==> src/rtl/aidc_lite_comp_buf_ctrl.sv <==
// -----------------------------------------------------------------------------
// aidc_lite_comp_buf_ctrl
//
// Purpose:
//   Packs variable-size compressed chunks (1..8 bytes) contiguously into the
//   64-bit words of a DEPTH-entry compressed-data buffer (circular FIFO).
//   Complete words, and the final partial word of a frame, are read back and
//   presented on a valid/ready stream tagged with a byte count and last flag.
//
// Ports:
//   clk, rst_n          clock, asynchronous active-low reset
//   in_valid_i/o_ready  chunk handshake
//   in_data_i           chunk bytes, byte k at [8k+7:8k]
//   in_nbytes_i         number of valid chunk bytes (legal 1..8)
//   in_last_i           chunk ends the frame; partial word is flushed
//   buf_wren_o ..       buffer write port (address, byte enables, data)
//   buf_rden_o ..       buffer read port; buf_rdata_i valid one cycle later
//   out_valid_o ..      packed word stream with byte count and last flag
//   occupancy_o         committed-unread entries plus the partial word
//   err_o               sticky: an illegal in_nbytes_i was presented
// -----------------------------------------------------------------------------
module aidc_lite_comp_buf_ctrl #(
    parameter int AW = 4
) (
    input  logic          clk,
    input  logic          rst_n,
    input  logic          in_valid_i,
    output logic          in_ready_o,
    input  logic [63:0]   in_data_i,
    input  logic [3:0]    in_nbytes_i,
    input  logic          in_last_i,
    output logic          buf_wren_o,
    output logic [AW-1:0] buf_waddr_o,
    output logic [7:0]    buf_wbe_o,
    output logic [63:0]   buf_wdata_o,
    output logic          buf_rden_o,
    output logic [AW-1:0] buf_raddr_o,
    input  logic [63:0]   buf_rdata_i,
    output logic          out_valid_o,
    input  logic          out_ready_i,
    output logic [63:0]   out_data_o,
    output logic [3:0]    out_nbytes_o,
    output logic          out_last_o,
    output logic [AW:0]   occupancy_o,
    output logic          err_o
);

    localparam int DEPTH = 2 ** AW;
    localparam logic [AW:0] FULL_COUNT = (AW + 1)'(DEPTH);

    typedef enum logic {
        ST_ACCEPT = 1'b0,
        ST_SPILL  = 1'b1
    } state_t;

    // ---------------------------------------------------------------------
    // Registers
    // ---------------------------------------------------------------------
    state_t        r_state;
    logic          r_run;          // low in reset and for the first cycle after
    logic [AW:0]   r_wr_ptr;
    logic [AW:0]   r_rd_ptr;
    logic [2:0]    r_off;          // byte offset of the next free lane
    logic [63:0]   r_spill_data;
    logic [3:0]    r_spill_nb;     // bytes spilling into the next word (1..7)
    logic          r_spill_last;
    logic          r_err;

    // Per-word metadata, indexed by buffer word address
    logic          r_side_last [0:DEPTH-1];
    logic [3:0]    r_side_nb   [0:DEPTH-1];

    // Read issued last cycle; its metadata travels alongside
    logic          r_rd_inflight;
    logic [3:0]    r_inf_nb;
    logic          r_inf_last;

    // Two-entry output queue; slot 0 is the head
    logic [1:0]    r_q_count;
    logic [63:0]   r_q0_data;
    logic [3:0]    r_q0_nb;
    logic          r_q0_last;
    logic [63:0]   r_q1_data;
    logic [3:0]    r_q1_nb;
    logic          r_q1_last;

    // ---------------------------------------------------------------------
    // Write-side combinational logic
    // ---------------------------------------------------------------------
    logic [AW:0]   w_committed;
    logic [AW:0]   w_used;
    logic          w_in_ready;
    logic          w_fire;
    logic          w_legal;
    logic          w_acc;
    logic          w_spill;
    logic [3:0]    w_sum;
    logic [3:0]    w_sum_m8;
    logic [127:0]  w_dbl;
    logic [63:0]   w_rot;
    logic [7:0]    w_acc_be;
    logic [7:0]    w_spill_be;
    logic          w_commit;
    logic [3:0]    w_commit_nb;
    logic          w_commit_last;

    assign w_committed = r_wr_ptr - r_rd_ptr;
    assign w_used      = w_committed + {{AW{1'b0}}, (r_off != 3'd0)};
    assign w_in_ready  = r_run && (r_state == ST_ACCEPT) && (w_used != FULL_COUNT);
    assign w_fire      = in_valid_i && w_in_ready;
    assign w_legal     = (in_nbytes_i != 4'd0) && (in_nbytes_i <= 4'd8);
    assign w_acc       = w_fire && w_legal;
    assign w_spill     = (r_state == ST_SPILL);
    assign w_sum       = {1'b0, r_off} + in_nbytes_i;
    assign w_sum_m8    = w_sum - 4'd8;

    // Rotate left by r_off bytes: the upper half of the doubled word shifted
    // left holds the wrapped-around bytes in the low lanes.
    assign w_dbl = {in_data_i, in_data_i} << {r_off, 3'b000};
    assign w_rot = w_dbl[127:64];

    // Lane enables: accept fills lanes off..min(7, s-1); spill fills 0..s-9
    generate
        for (genvar gi = 0; gi < 8; gi++) begin : g_lane
            assign w_acc_be[gi]   = (4'(gi) >= {1'b0, r_off}) && (4'(gi) < w_sum);
            assign w_spill_be[gi] = (4'(gi) < r_spill_nb);
        end
    endgenerate

    // A word is committed when it fills up or the frame ends. In SPILL the
    // spilled word is committed only if it was the frame's final chunk.
    always_comb begin
        w_commit      = 1'b0;
        w_commit_nb   = 4'd0;
        w_commit_last = 1'b0;
        if (w_spill) begin
            w_commit      = r_spill_last;
            w_commit_nb   = r_spill_nb;
            w_commit_last = 1'b1;
        end else if (w_acc) begin
            w_commit      = (w_sum >= 4'd8) || in_last_i;
            w_commit_nb   = (w_sum >= 4'd8) ? 4'd8 : w_sum;
            w_commit_last = (w_sum > 4'd8) ? 1'b0 : in_last_i;
        end
    end

    assign in_ready_o  = w_in_ready;
    assign buf_wren_o  = w_acc || w_spill;
    assign buf_waddr_o = r_wr_ptr[AW-1:0];
    assign buf_wbe_o   = w_spill ? w_spill_be   : (w_acc ? w_acc_be : 8'h00);
    assign buf_wdata_o = w_spill ? r_spill_data : (w_acc ? w_rot : 64'h0);
    assign occupancy_o = w_used;
    assign err_o       = r_err;

    // ---------------------------------------------------------------------
    // Write-side state
    // ---------------------------------------------------------------------
    always_ff @(posedge clk or negedge rst_n) begin
        if (!rst_n) begin
            r_run <= 1'b0;
        end else begin
            r_run <= 1'b1;
        end
    end

    always_ff @(posedge clk or negedge rst_n) begin
        if (!rst_n) begin
            r_state      <= ST_ACCEPT;
            r_wr_ptr     <= '0;
            r_off        <= 3'd0;
            r_spill_data <= 64'h0;
            r_spill_nb   <= 4'd0;
            r_spill_last <= 1'b0;
            r_err        <= 1'b0;
        end else begin
            case (r_state)
                ST_ACCEPT: begin
                    if (w_fire && !w_legal) begin
                        r_err <= 1'b1;
                    end
                    if (w_acc) begin
                        if (w_sum > 4'd8) begin
                            // Word completes with bytes left over; r_off keeps
                            // its value so the partial entry stays counted.
                            r_wr_ptr     <= r_wr_ptr + 1'b1;
                            r_spill_data <= w_rot;
                            r_spill_nb   <= w_sum_m8;
                            r_spill_last <= in_last_i;
                            r_state      <= ST_SPILL;
                        end else if ((w_sum == 4'd8) || in_last_i) begin
                            r_wr_ptr <= r_wr_ptr + 1'b1;
                            r_off    <= 3'd0;
                        end else begin
                            r_off <= w_sum[2:0];
                        end
                    end
                end
                ST_SPILL: begin
                    if (r_spill_last) begin
                        r_wr_ptr <= r_wr_ptr + 1'b1;
                        r_off    <= 3'd0;
                    end else begin
                        r_off <= r_spill_nb[2:0];
                    end
                    r_state <= ST_ACCEPT;
                end
                default: r_state <= ST_ACCEPT;
            endcase
        end
    end

    // Metadata array: plain RAM, no reset needed since only committed
    // entries are ever read.
    always_ff @(posedge clk) begin
        if (w_commit) begin
            r_side_last[r_wr_ptr[AW-1:0]] <= w_commit_last;
            r_side_nb[r_wr_ptr[AW-1:0]]   <= w_commit_nb;
        end
    end

    // ---------------------------------------------------------------------
    // Read side
    // ---------------------------------------------------------------------
    logic       w_pop;
    logic [2:0] w_q_after;
    logic       w_rden;
    logic [1:0] w_push_pos;
    logic       w_push_idx;

    assign w_pop      = out_valid_o && out_ready_i;
    // Entries the queue will hold after this cycle, counting the read already
    // in flight; a new read is only issued if there will be room for it.
    assign w_q_after  = {1'b0, r_q_count} + {2'b00, r_rd_inflight} - {2'b00, w_pop};
    assign w_rden     = (w_committed != '0) && (w_q_after < 3'd2);
    assign w_push_pos = r_q_count - {1'b0, w_pop};
    assign w_push_idx = w_push_pos[0];

    assign buf_rden_o   = w_rden;
    assign buf_raddr_o  = r_rd_ptr[AW-1:0];
    assign out_valid_o  = (r_q_count != 2'd0);
    assign out_data_o   = r_q0_data;
    assign out_nbytes_o = r_q0_nb;
    assign out_last_o   = r_q0_last;

    always_ff @(posedge clk or negedge rst_n) begin
        if (!rst_n) begin
            r_rd_ptr      <= '0;
            r_rd_inflight <= 1'b0;
            r_inf_nb      <= 4'd0;
            r_inf_last    <= 1'b0;
            r_q_count     <= 2'd0;
        end else begin
            r_rd_inflight <= w_rden;
            if (w_rden) begin
                r_rd_ptr   <= r_rd_ptr + 1'b1;
                r_inf_nb   <= r_side_nb[r_rd_ptr[AW-1:0]];
                r_inf_last <= r_side_last[r_rd_ptr[AW-1:0]];
            end
            r_q_count <= w_q_after[1:0];
        end
    end

    // Head slot: takes the returning word if it lands at the head, otherwise
    // shifts up from slot 1 on a pop.
    always_ff @(posedge clk or negedge rst_n) begin
        if (!rst_n) begin
            r_q0_data <= 64'h0;
            r_q0_nb   <= 4'd0;
            r_q0_last <= 1'b0;
        end else if (r_rd_inflight && !w_push_idx) begin
            r_q0_data <= buf_rdata_i;
            r_q0_nb   <= r_inf_nb;
            r_q0_last <= r_inf_last;
        end else if (w_pop) begin
            r_q0_data <= r_q1_data;
            r_q0_nb   <= r_q1_nb;
            r_q0_last <= r_q1_last;
        end
    end

    always_ff @(posedge clk or negedge rst_n) begin
        if (!rst_n) begin
            r_q1_data <= 64'h0;
            r_q1_nb   <= 4'd0;
            r_q1_last <= 1'b0;
        end else if (r_rd_inflight && w_push_idx) begin
            r_q1_data <= buf_rdata_i;
            r_q1_nb   <= r_inf_nb;
            r_q1_last <= r_inf_last;
        end
    end

endmodule

==> config.mk <==
export PLATFORM = asap7
export DESIGN_NAME = aidc_lite_comp_buf_ctrl
export DESIGN_NICKNAME = d
export VERILOG_FILES = /design/src/rtl/aidc_lite_comp_buf_ctrl.sv
export SDC_FILE = /design/constraint.sdc
export NUM_CORES = 1
export LEC_CHECK = 0
export ABC_CLOCK_PERIOD_IN_PS = 460
export BUFFER_PORTS_ARGS = -buffer_cell BUFx2_ASAP7_75t_R
export CAP_MARGIN = 20
export CORE_ASPECT_RATIO = 1.25
export CORE_MARGIN = 0.75
export CORE_UTILIZATION = 45
export CORNER = BC
export DETAILED_ROUTE_END_ITERATION = 10
export PLACE_DENSITY = 0.72
export SYNTH_ARGS = -nofsm -noshare
export SYNTH_HDL_FRONTEND = slang
export SYNTH_SLANG_ARGS = --single-unit
==> constraint.sdc <==
# times in ps, capacitances in fF
create_clock -name clk -period 460 [get_ports clk]
set_clock_uncertainty 5 [all_clocks]
set_input_delay 46 -clock clk [delete_from_list [all_inputs] [get_ports clk]]
set_output_delay 46 -clock clk [all_outputs]
set_load 1 [all_outputs]
* Yosys cells after proc, flatten, opt, wreduce, memory -nomap -nowiden
Memory sizes are Yosys's and may differ from the RTL's. A register that Yosys moved wholly into a read port is not among the register bits.
Cells that the tools add are included.
** Operators by class
- Add/sub/neg operators :: 9
- $lt $le $gt $ge :: 27
- Equality and inequality tests :: 6
- Shift-type cells :: 1
- Mux-type cells :: 33
- Bitwise gates (word level) :: 1
- Reduce and logical (&&, ||, !) cells :: 33
** Operator list (number)
- 64-bit 2-to-1 mux :: 4
- 128-bit by 6-bit left shift with 128-bit output :: 1
- 3-bit by 4-bit < comparator with 1-bit output, first input constant :: 8
- 4-bit 2-to-1 mux :: 5
- 5-bit 2-to-1 mux :: 4
- 1-bit logical AND :: 17
- 1-bit by 4-bit < comparator with 1-bit output, first input constant :: 4
- 2-bit by 4-bit < comparator with 1-bit output, first input constant :: 4
- 8-bit 2-to-1 mux :: 2
- 3-bit 2-to-1 mux :: 4
- 1-bit 2-to-1 mux :: 11
- 5-bit by 1-bit adder with 5-bit output, second input constant :: 2
- 5-bit case mux with 2 select lines :: 1
- 3-bit greater-or-equal comparator, first input constant :: 3
- 1-bit by 3-bit greater-or-equal comparator with 1-bit output, first input constant :: 2
- 2-bit by 3-bit greater-or-equal comparator with 1-bit output, first input constant :: 2
- 3-bit case mux with 2 select lines :: 1
- 3-bit AND reduction :: 2
- 5-bit by 1-bit adder with 5-bit output :: 1
- 5-bit inequality test, second input constant :: 1
- 5-bit nonzero test :: 1
- 5-bit subtractor :: 1
- 3-bit by 4-bit adder with 4-bit output :: 1
- 4-bit == test, second input constant :: 1
- other kinds (19) :: 27
** Word-level totals
- Bits in registers :: 226
- Bits in writable memories :: 80
- Input port bits :: 137
- Word-level logic and storage cells :: 129
- Memories kept :: 2
** Memories
- r_side_nb :: depth 16, width 4, rd ports 1, clocked after memory_dff 1, write ports 1, RTL line 71 : logic [3:0] r_side_nb [0:DEPTH-1];
- r_side_last :: depth 16, width 1, rd ports 1, clocked after memory_dff 1, write ports 1, RTL line 70 : logic r_side_last [0:DEPTH-1];

* Longest topological paths before layout
Gate-level depths: netlist (run 1).
- Depth in word-level cells :: 10
- Mapped depth :: 17

* Least setup slack after synthesis (run 1)
OpenSTA, ideal clock, no wires.
- Path kind :: register -> output
- Start :: register r_rd_ptr[0]
- End :: output buf_wdata_o[10]
- Arrival :: 337.4 ps
- Data required time :: 409.0 ps
- Path slack :: 71.6 ps
- Cell stages (with the launch flop) :: 15
- Cell sequence :: DFFASRHQNx1 BUFx3 INVx1 BUFx2 AND2x2 FAx1 XNOR2x2 XNOR2x2 NOR2x1 AND5x1 OR4x2 BUFx3 BUFx3 BUFx2 OAI22x1
** On the way
- Cells in the longest elaborated chain, start to end :: 8
** RTL lines
- from (decl) :: RTL line 62 : logic [AW:0] r_rd_ptr;
- from (signal assigned) :: RTL line 255 : r_rd_ptr <= r_rd_ptr + 1'b1;
- 5-bit subtractor :: RTL line 107 : assign w_committed = r_wr_ptr - r_rd_ptr;
- 5-bit by 1-bit adder with 5-bit output :: RTL line 108 : assign w_used = w_committed + {{AW{1'b0}}, (r_off != 3'd0)};
- 5-bit inequality test :: RTL line 109 : assign w_in_ready = r_run && (r_state == ST_ACCEPT) && (w_used != FULL_COUNT);
- 1-bit logical AND :: RTL line 109
- 1-bit logical AND :: RTL line 110 : assign w_fire = in_valid_i && w_in_ready;
- 1-bit logical AND :: RTL line 112 : assign w_acc = w_fire && w_legal;
- 64-bit 2-to-1 mux (2 in a row) :: RTL line 151 : assign buf_wdata_o = w_spill ? r_spill_data : (w_acc ? w_rot : 64'h0);
- to (decl) :: RTL line 35 : output logic [63:0] buf_wdata_o,
Every way passes these cells.

* Final worst setup path (run 1)
- Start :: register r_rd_ptr[1]
- End :: output buf_wdata_o[46]
Same word-level chain as after synthesis.

==> results of run 1 <==
[cell type report]
cell class,count,area (um^2),share of cell area (%)
tie cells,232,10.1,3.15
clock buffers,19,5.32,1.65
multi-input cells,1390,145,44.9
well taps,204,5.95,1.85
clock inverters,11,1.05,0.326
repair buffers,481,36.8,11.4
inverters,158,7.17,2.23
flip-flops and latches,311,111,34.4
[report_power, final]
| group | switching [mW] | leakage [nW] | total [mW] | internal, mW |
|---|---|---|---|---|
| clock network | 0.381 | 6.11 | 0.724 | 0.343 |
| logic | 2.14 | 126 | 4.15 | 2.00 |
| registers | 0.425 | 38.5 | 2.22 | 1.79 |
[metal layers]
| layer | share of wire [%] | vias to the layer above | wire length (um) | GRT usage, % |
|---|---|---|---|---|
| M2 | 39 | 11600 | 2500 | 27.7 |
| M4 | 10 | 150 | 655 | 2.06 |
| M3 | 50 | 1390 | 3210 | 22.5 |
| M7 | 0 | - | 0 | 0 |
| M5 | 1.8 | 0 | 114 | 1.47 |
| M6 | 0 | 0 | 0 | 0 |
| M1 | - | 7760 | - | - |
[worst reg2reg max path: cells and delay by family (launching register included)]
| kind | cells | stage delay (ps) |
|---|---|---|
| AOI/OAI and AO/OA | 2 | 68 |
| buffers and inverters | 4 | 109 |
| DFF | 1 | 49 |
| and+or+nand+nor | 5 | 208 |
[worst max-delay path by stage]
stage | start | endpoint | depth (start not counted)
after floorplan | r_rd_ptr[0]$_DFFE_PN0P_ | buf_wdata_o[10] | 14
after global placement | r_rd_ptr[1]$_DFFE_PN0P_ | r_spill_data[23]$_DFFE_PN0P_ | 11
after detailed placement | r_rd_ptr[1]$_DFFE_PN0P_ | r_spill_data[31]$_DFFE_PN0P_ | 11
after CTS | r_rd_ptr[0]$_DFFE_PN0P_ | buf_wbe_o[2] | 13
after global routing | r_rd_ptr[0]$_DFFE_PN0P_ | buf_wbe_o[2] | 13
final | r_rd_ptr[1]$_DFFE_PN0P_ | buf_wdata_o[46] | 8
[kinds of logic after synthesis]
| kind of cell | after synthesis | share of synthesized area (%) |
|---|---|---|
| DFF | 311 | 40.2 |
| adders and majority gates | 4 | 0.269 |
| buffers and inverters | 333 | 7.50 |
| xor gates and xnor gates | 23 | 1.34 |
| and+or+nand+nor | 643 | 20.5 |
| other | 1 | 0.0158 |
| AOI/OAI and AO/OA | 720 | 30.2 |
[synthesized netlist by cell type (all sizes together) (3+ instances only)]
library cell  count
OR2               4
AND3             81
OA211            41
AND4             20
AO32             11
BUF             175
XNOR2            16
OR4               3
OA21            121
OR3              41
AOI211           69
DFFASRHQN       231
AND2            254
OAI22            66
XOR2              7
OA22              5
INV             158
DFFHQN           80
AOI21           209
NAND2           168
AO21            185
FA                3
OAI21             7
NOR2             71
[repair_timing]
action                                  4_1_cts  5_1_grt
setup buffers                                 3        9
cloned                                        0        0
resized for setup                             2       13
hold buffers                                132        0
hold endpoints to repair                    133        0
endpoints found under the setup margin       41       79
pin swaps                                     2       10
[per-stage QoR]
step	total power, mW	setup slack (ps)	util [%]
global placement	6.23	55.5	49.9
detailed placement	6.29	51.7	49.9
finish	7.08	-1.09	52.8
floorplan	5.63	71.6	-
CTS	7.03	-1.36	52.6
global route	7.31	-4.15	52.8
[state kept, by name (all words and copies together) (netlist names), 2 cells and up]
register and count:
out_data_o 64, r_q1_data 64, r_side_nb 64, r_spill_data 64
r_side_last 16, r_rd_ptr 5, r_wr_ptr 5, out_nbytes_o 4
r_inf_nb 4, r_q1_nb 4, r_spill_nb 4, r_off 3
r_q_count 2
==> out/results.txt, run 1 <==
Critical Path, Cell by Cell -> BUFx5 > OA211x2 > OR4x1 > AND5x2 > OR4x2 > BUFx12f > OAI22x1 > BUFx2
Crit Reg-Reg Endpoint -> r_spill_data[3]$_DFFE_PN0P_
clock tree root buffer cell -> BUFx8
initial core utilization -> 45.3%
Synth Instances -> 2035
# fillers -> 2999
failing checks -> negative setup slack
vias -> 20900
Synth top area share -> 31.7%
Cell Area, Synth -> 276 um^2
H-Tree Depth -> 1
Tmin final -> 461 ps
final hold violation count -> 0
type of the worst min-delay path -> input port to flip-flop
placed insts -> 2632
I/O pin count -> 296
Hold Path Cell Cnt -> 3
status -> finished with violations
Max FO, Critical Path -> 42
worst path bufs/invs -> 3
Post-route DRC -> 0
Crit path max-delay family -> simple AND/OR/NAND/NOR gates
routed wire length -> 6480 um
Max Slew Vio Count -> 0
Yosys top cell by area -> DFFASRHQNx1
worst-case hold path end point -> r_q1_data[15]$_DFFE_PN0P_
worst slew pin tran -> 228 ps
Max VDD drop -> 8.51 mV
fin area -> 322 um^2
nets@finish -> 2731
largest net degree at the start of global routing -> 98
diode count -> 0
slew margin rel. -> 28.7%
FF+latch count, synth -> 311
final instance count without filler cells -> 2806
Die Ht -> 29.2 um
asr flop ratio synth -> 74.3%
# rows -> 102
crit share post-route -> 100%
Worst Path Required -> 409 ps
RSZ-0062 raised after global routing -> true
YS warnings -> 1
worst reg2reg path depth -> 11
vias in the first global route -> 18600
Leak -> 171 nW
First DRT Iteration DRCs -> 521
commonest cells after routing, fill and taps aside -> BUFx2 (425), AND2x2 (253), TIEHIx1 (232), DFFASRHQNx1 (231), AOI21x1 (209)
critical path capture point type -> primary output
Post-Route Setup TNS -> -1.77 ps
Final ANT Viol Nets -> 0
ys flop type -> DFFASRHQNx1
Die Wd -> 23.7 um
worst hold start -> buf_rdata_i[15]
DP Area -> 305 um^2
clock latency on the worst-skew pair -> 70 ps
share of cells above drive strength 1 -> 37.6%
PD cells -> 22000 nW/um^2
Worst Setup Slack, final -> -1.09 ps
commonest non-fill, non-tap cell in the layout -> BUFx2
max-cap viol count -> 0
gr usage total -> 11.0%
CP arrival -> 410 ps
Max Fclk -> 2170 MHz
Max clock buf depth -> 3
top area cells in the synthesized netlist -> DFFASRHQNx1 (32%), AOI21x1 (8.8%), DFFHQNx1 (8.4%), AND2x2 (8.0%), AO21x1 (5.9%)
Setup Crit Path Kind -> flip-flop to primary output
Reg2Reg Setup Slack -> 12 ps
clock tree sinks -> 311
Avg WL per Cell -> 2.31 um
CP max stage cell -> DFFASRHQNx1
drt first pass iters -> 4
detailed placement HPWL -> 4710 um
Buffers on Ports -> 295
distinct cell type count after synthesis -> 43
Hold Slack -> 2.97 ps
startpoint types -> flip-flop
CTS tree -> built
Vias/cell -> 7.47
sequential-to-total area share from yosys stat -> 40.2%
GP Congestion -> 0.572
number of CTS-inserted buffers -> 17
gr ovfl total -> 0
worst flop-to-flop path startpoint -> r_rd_ptr[1]$_DFFE_PN0P_
final number of setup-violating endpoints -> 3
first-pass GRT wire length -> 10100 um
clock-pin slew on the worst setup and hold paths -> 15 ps
CP max stage delay -> 49 ps
Die ar. -> 691 um^2
Layout area overhead -> 16.7%
Syn Area/Cell -> 0.136 um^2
CORE AREA -> 610 um^2
No activity file was read; power rests on OpenSTA's default activity.
==> run 2: changes to the inputs <==
--- a/config.mk
+++ b/config.mk
@@ -13,7 +13,7 @@
 export CORE_UTILIZATION = 45
 export CORNER = BC
 export DETAILED_ROUTE_END_ITERATION = 10
-export PLACE_DENSITY = 0.72
+export PLACE_DENSITY = 0.67
 export SYNTH_ARGS = -nofsm -noshare
 export SYNTH_HDL_FRONTEND = slang
 export SYNTH_SLANG_ARGS = --single-unit
==> out/results.txt, run 2 (synthesis results as in run 1) <==
placed insts -> 2628
Buffers on Ports -> 295
Post-Route Setup TNS -> 0 ps
H-Tree Depth -> 1
commonest cells after routing, fill and taps aside -> BUFx2 (426), AND2x2 (253), TIEHIx1 (232), DFFASRHQNx1 (231), AOI21x1 (209)
Max FO, Critical Path -> 11
Worst Path Required -> 409 ps
critical path capture point type -> primary output
# fillers -> 3137
Total Power -> 7.25 mW
Die ar. -> 691 um^2
First DRT Iteration DRCs -> 458
clock tree sinks -> 311
Tmin final -> 448 ps
Max Slew Vio Count -> 39
gr ovfl total -> 0
clock-pin slew on the worst setup and hold paths -> 16 ps
final number of setup-violating endpoints -> 0
status -> finished with violations
gr usage total -> 11.3%
drt first pass iters -> 3
worst slew pin tran -> 346 ps
CTS tree -> built
largest net degree at the start of global routing -> 85
M3 Use GR -> 22.9%
Die Ht -> 29.2 um
fin area -> 325 um^2
routed wire length -> 6690 um
Post-route DRC -> 0
Final ANT Viol Nets -> 0
startpoint types -> flip-flop
max-cap viol count -> 0
Die Wd -> 23.7 um
# rows -> 102
share of cells above drive strength 1 -> 37.8%
crit share post-route -> 97.5%
RSZ-0062 raised after global routing -> false
clock tree root buffer cell -> BUFx8
first-pass GRT wire length -> 10300 um
Max clock buf depth -> 3
failing checks -> max-slew violations
clock latency on the worst-skew pair -> 67 ps
vias in the first global route -> 18800
final hold violation count -> 0
CP arrival -> 397 ps
nets@finish -> 2739
final instance count without filler cells -> 2813
I/O pin count -> 296
number of CTS-inserted buffers -> 17
detailed placement HPWL -> 4790 um
grt M4 use -> 2.57%
type of the worst min-delay path -> input port to async pin
Leak -> 174 nW
PD cells -> 22300 nW/um^2
Setup Crit Path Kind -> flip-flop to primary output
CORE AREA -> 610 um^2
gr busiest metal -> M2
Max Fclk -> 2230 MHz
initial core utilization -> 45.3%
GRT M2 Usage -> 28.1%
slew margin rel. -> -8.25%
Layout area overhead -> 17.6%
Vias/cell -> 7.46
Hold Slack -> 3.85 ps
DP Area -> 304 um^2
commonest non-fill, non-tap cell in the layout -> BUFx2
Max VDD drop -> 7.72 mV
GP Congestion -> 0.580
vias -> 21000
diode count -> 0
Avg WL per Cell -> 2.38 um
run 2: cell count changes in the layout (fill, tap and decap cells not counted), moves of 2 or more:
cell	before	now
INVx3	5	3
BUFx8	3	6
INVx4	4	1
BUFx3	42	45
BUFx12	1	4
BUFx12f	1	4
BUFx16f	14	16
BUFx6f	12	9
run 2: through the flow:
stage / setup slack, ps / utilization, %
after floorplan: 71.6 / -
final: 11.7 / 53.2
after CTS: 4.18 / 52.8
after detailed placement: 51.7 / 49.9
after global routing: 8.28 / 53.2
after global placement: 58.9 / 49.9
run 2: what timing repair did:
action                                 4_1_cts  5_1_grt
endpoints found under the hold margin      164        0
gates cloned                                 1        6
pin swaps                                    2        6
setup buffers                                2       12
hold buffers                               135        0
gates resized for setup                      7       23
setup endpoints to repair                   40       46
run 2: per-layer routing:
| layer | part of all wire, % | routed length, um | vias up |
|---|---|---|---|
| M7 | 0 | 0 | - |
| M3 | 49 | 3290 | 1381 |
| M2 | 38 | 2570 | 11700 |
| M1 | - | - | 7775 |
| M4 | 10 | 696 | 151 |
| M5 | 1.9 | 130 | 0 |
| M6 | 0 | 0 | 0 |
run 2: power breakdown:
group          switching, mW  total (mW)  internal [mW]  leakage (nW)
combinational           2.20        4.27           2.07           129
clock                  0.373       0.770          0.396          6.73
sequential             0.425        2.22           1.79          38.5
total                   2.99        7.25           4.26           174
run 2: worst max-delay path: stages, from the launching register on:
cell and delay (ps):
DFFASRHQNx1 49, INVx1 11, AND2x2 18, FAx1 21, XNOR2x2 31, XNOR2x2 27, NOR2x2 10, AND5x2 25
OR4x2 39, BUFx16f 20, BUFx12f 26, OAI22x1 11, BUFx2 22
run 2: layout make-up:
type	instances	area [um^2]	share of cell area, %
Tap cell	204	5.95	1.83
Sequential cell	311	111	34.2
Tie cell	232	10.1	3.13
Timing Repair Buffer	489	38.6	11.9
Clock buffer	25	6.37	1.96
Inverter	158	7.17	2.21
Clock inverter	4	0.714	0.220
Multi-Input combinational cell	1390	145	44.6
run 2: worst paths after layout:
path | from | slack, ps | cells past startpoint | endpoint
worst max-delay path | r_rd_ptr[0]$_DFFE_PN0P_ | 12 | 12 | buf_wdata_o[18]
worst min-delay path | rst_n | 4 | 3 | r_q1_data[41]$_DFFE_PN0P_
worst max register to register | r_rd_ptr[0]$_DFFE_PN0P_ | 42 | 14 | r_spill_nb[0]$_DFFE_PN0P_
worst min register to register | r_inf_nb[2]$_DFFE_PN0P_ | 29 | 1 | r_q1_nb[2]$_DFFE_PN0P_
max in group asynchronous | rst_n | 349 | 4 | r_wr_ptr[2]$_DFFE_PN0P_
min in group clk | buf_rdata_i[31] | 4 | 3 | r_q1_data[31]$_DFFE_PN0P_
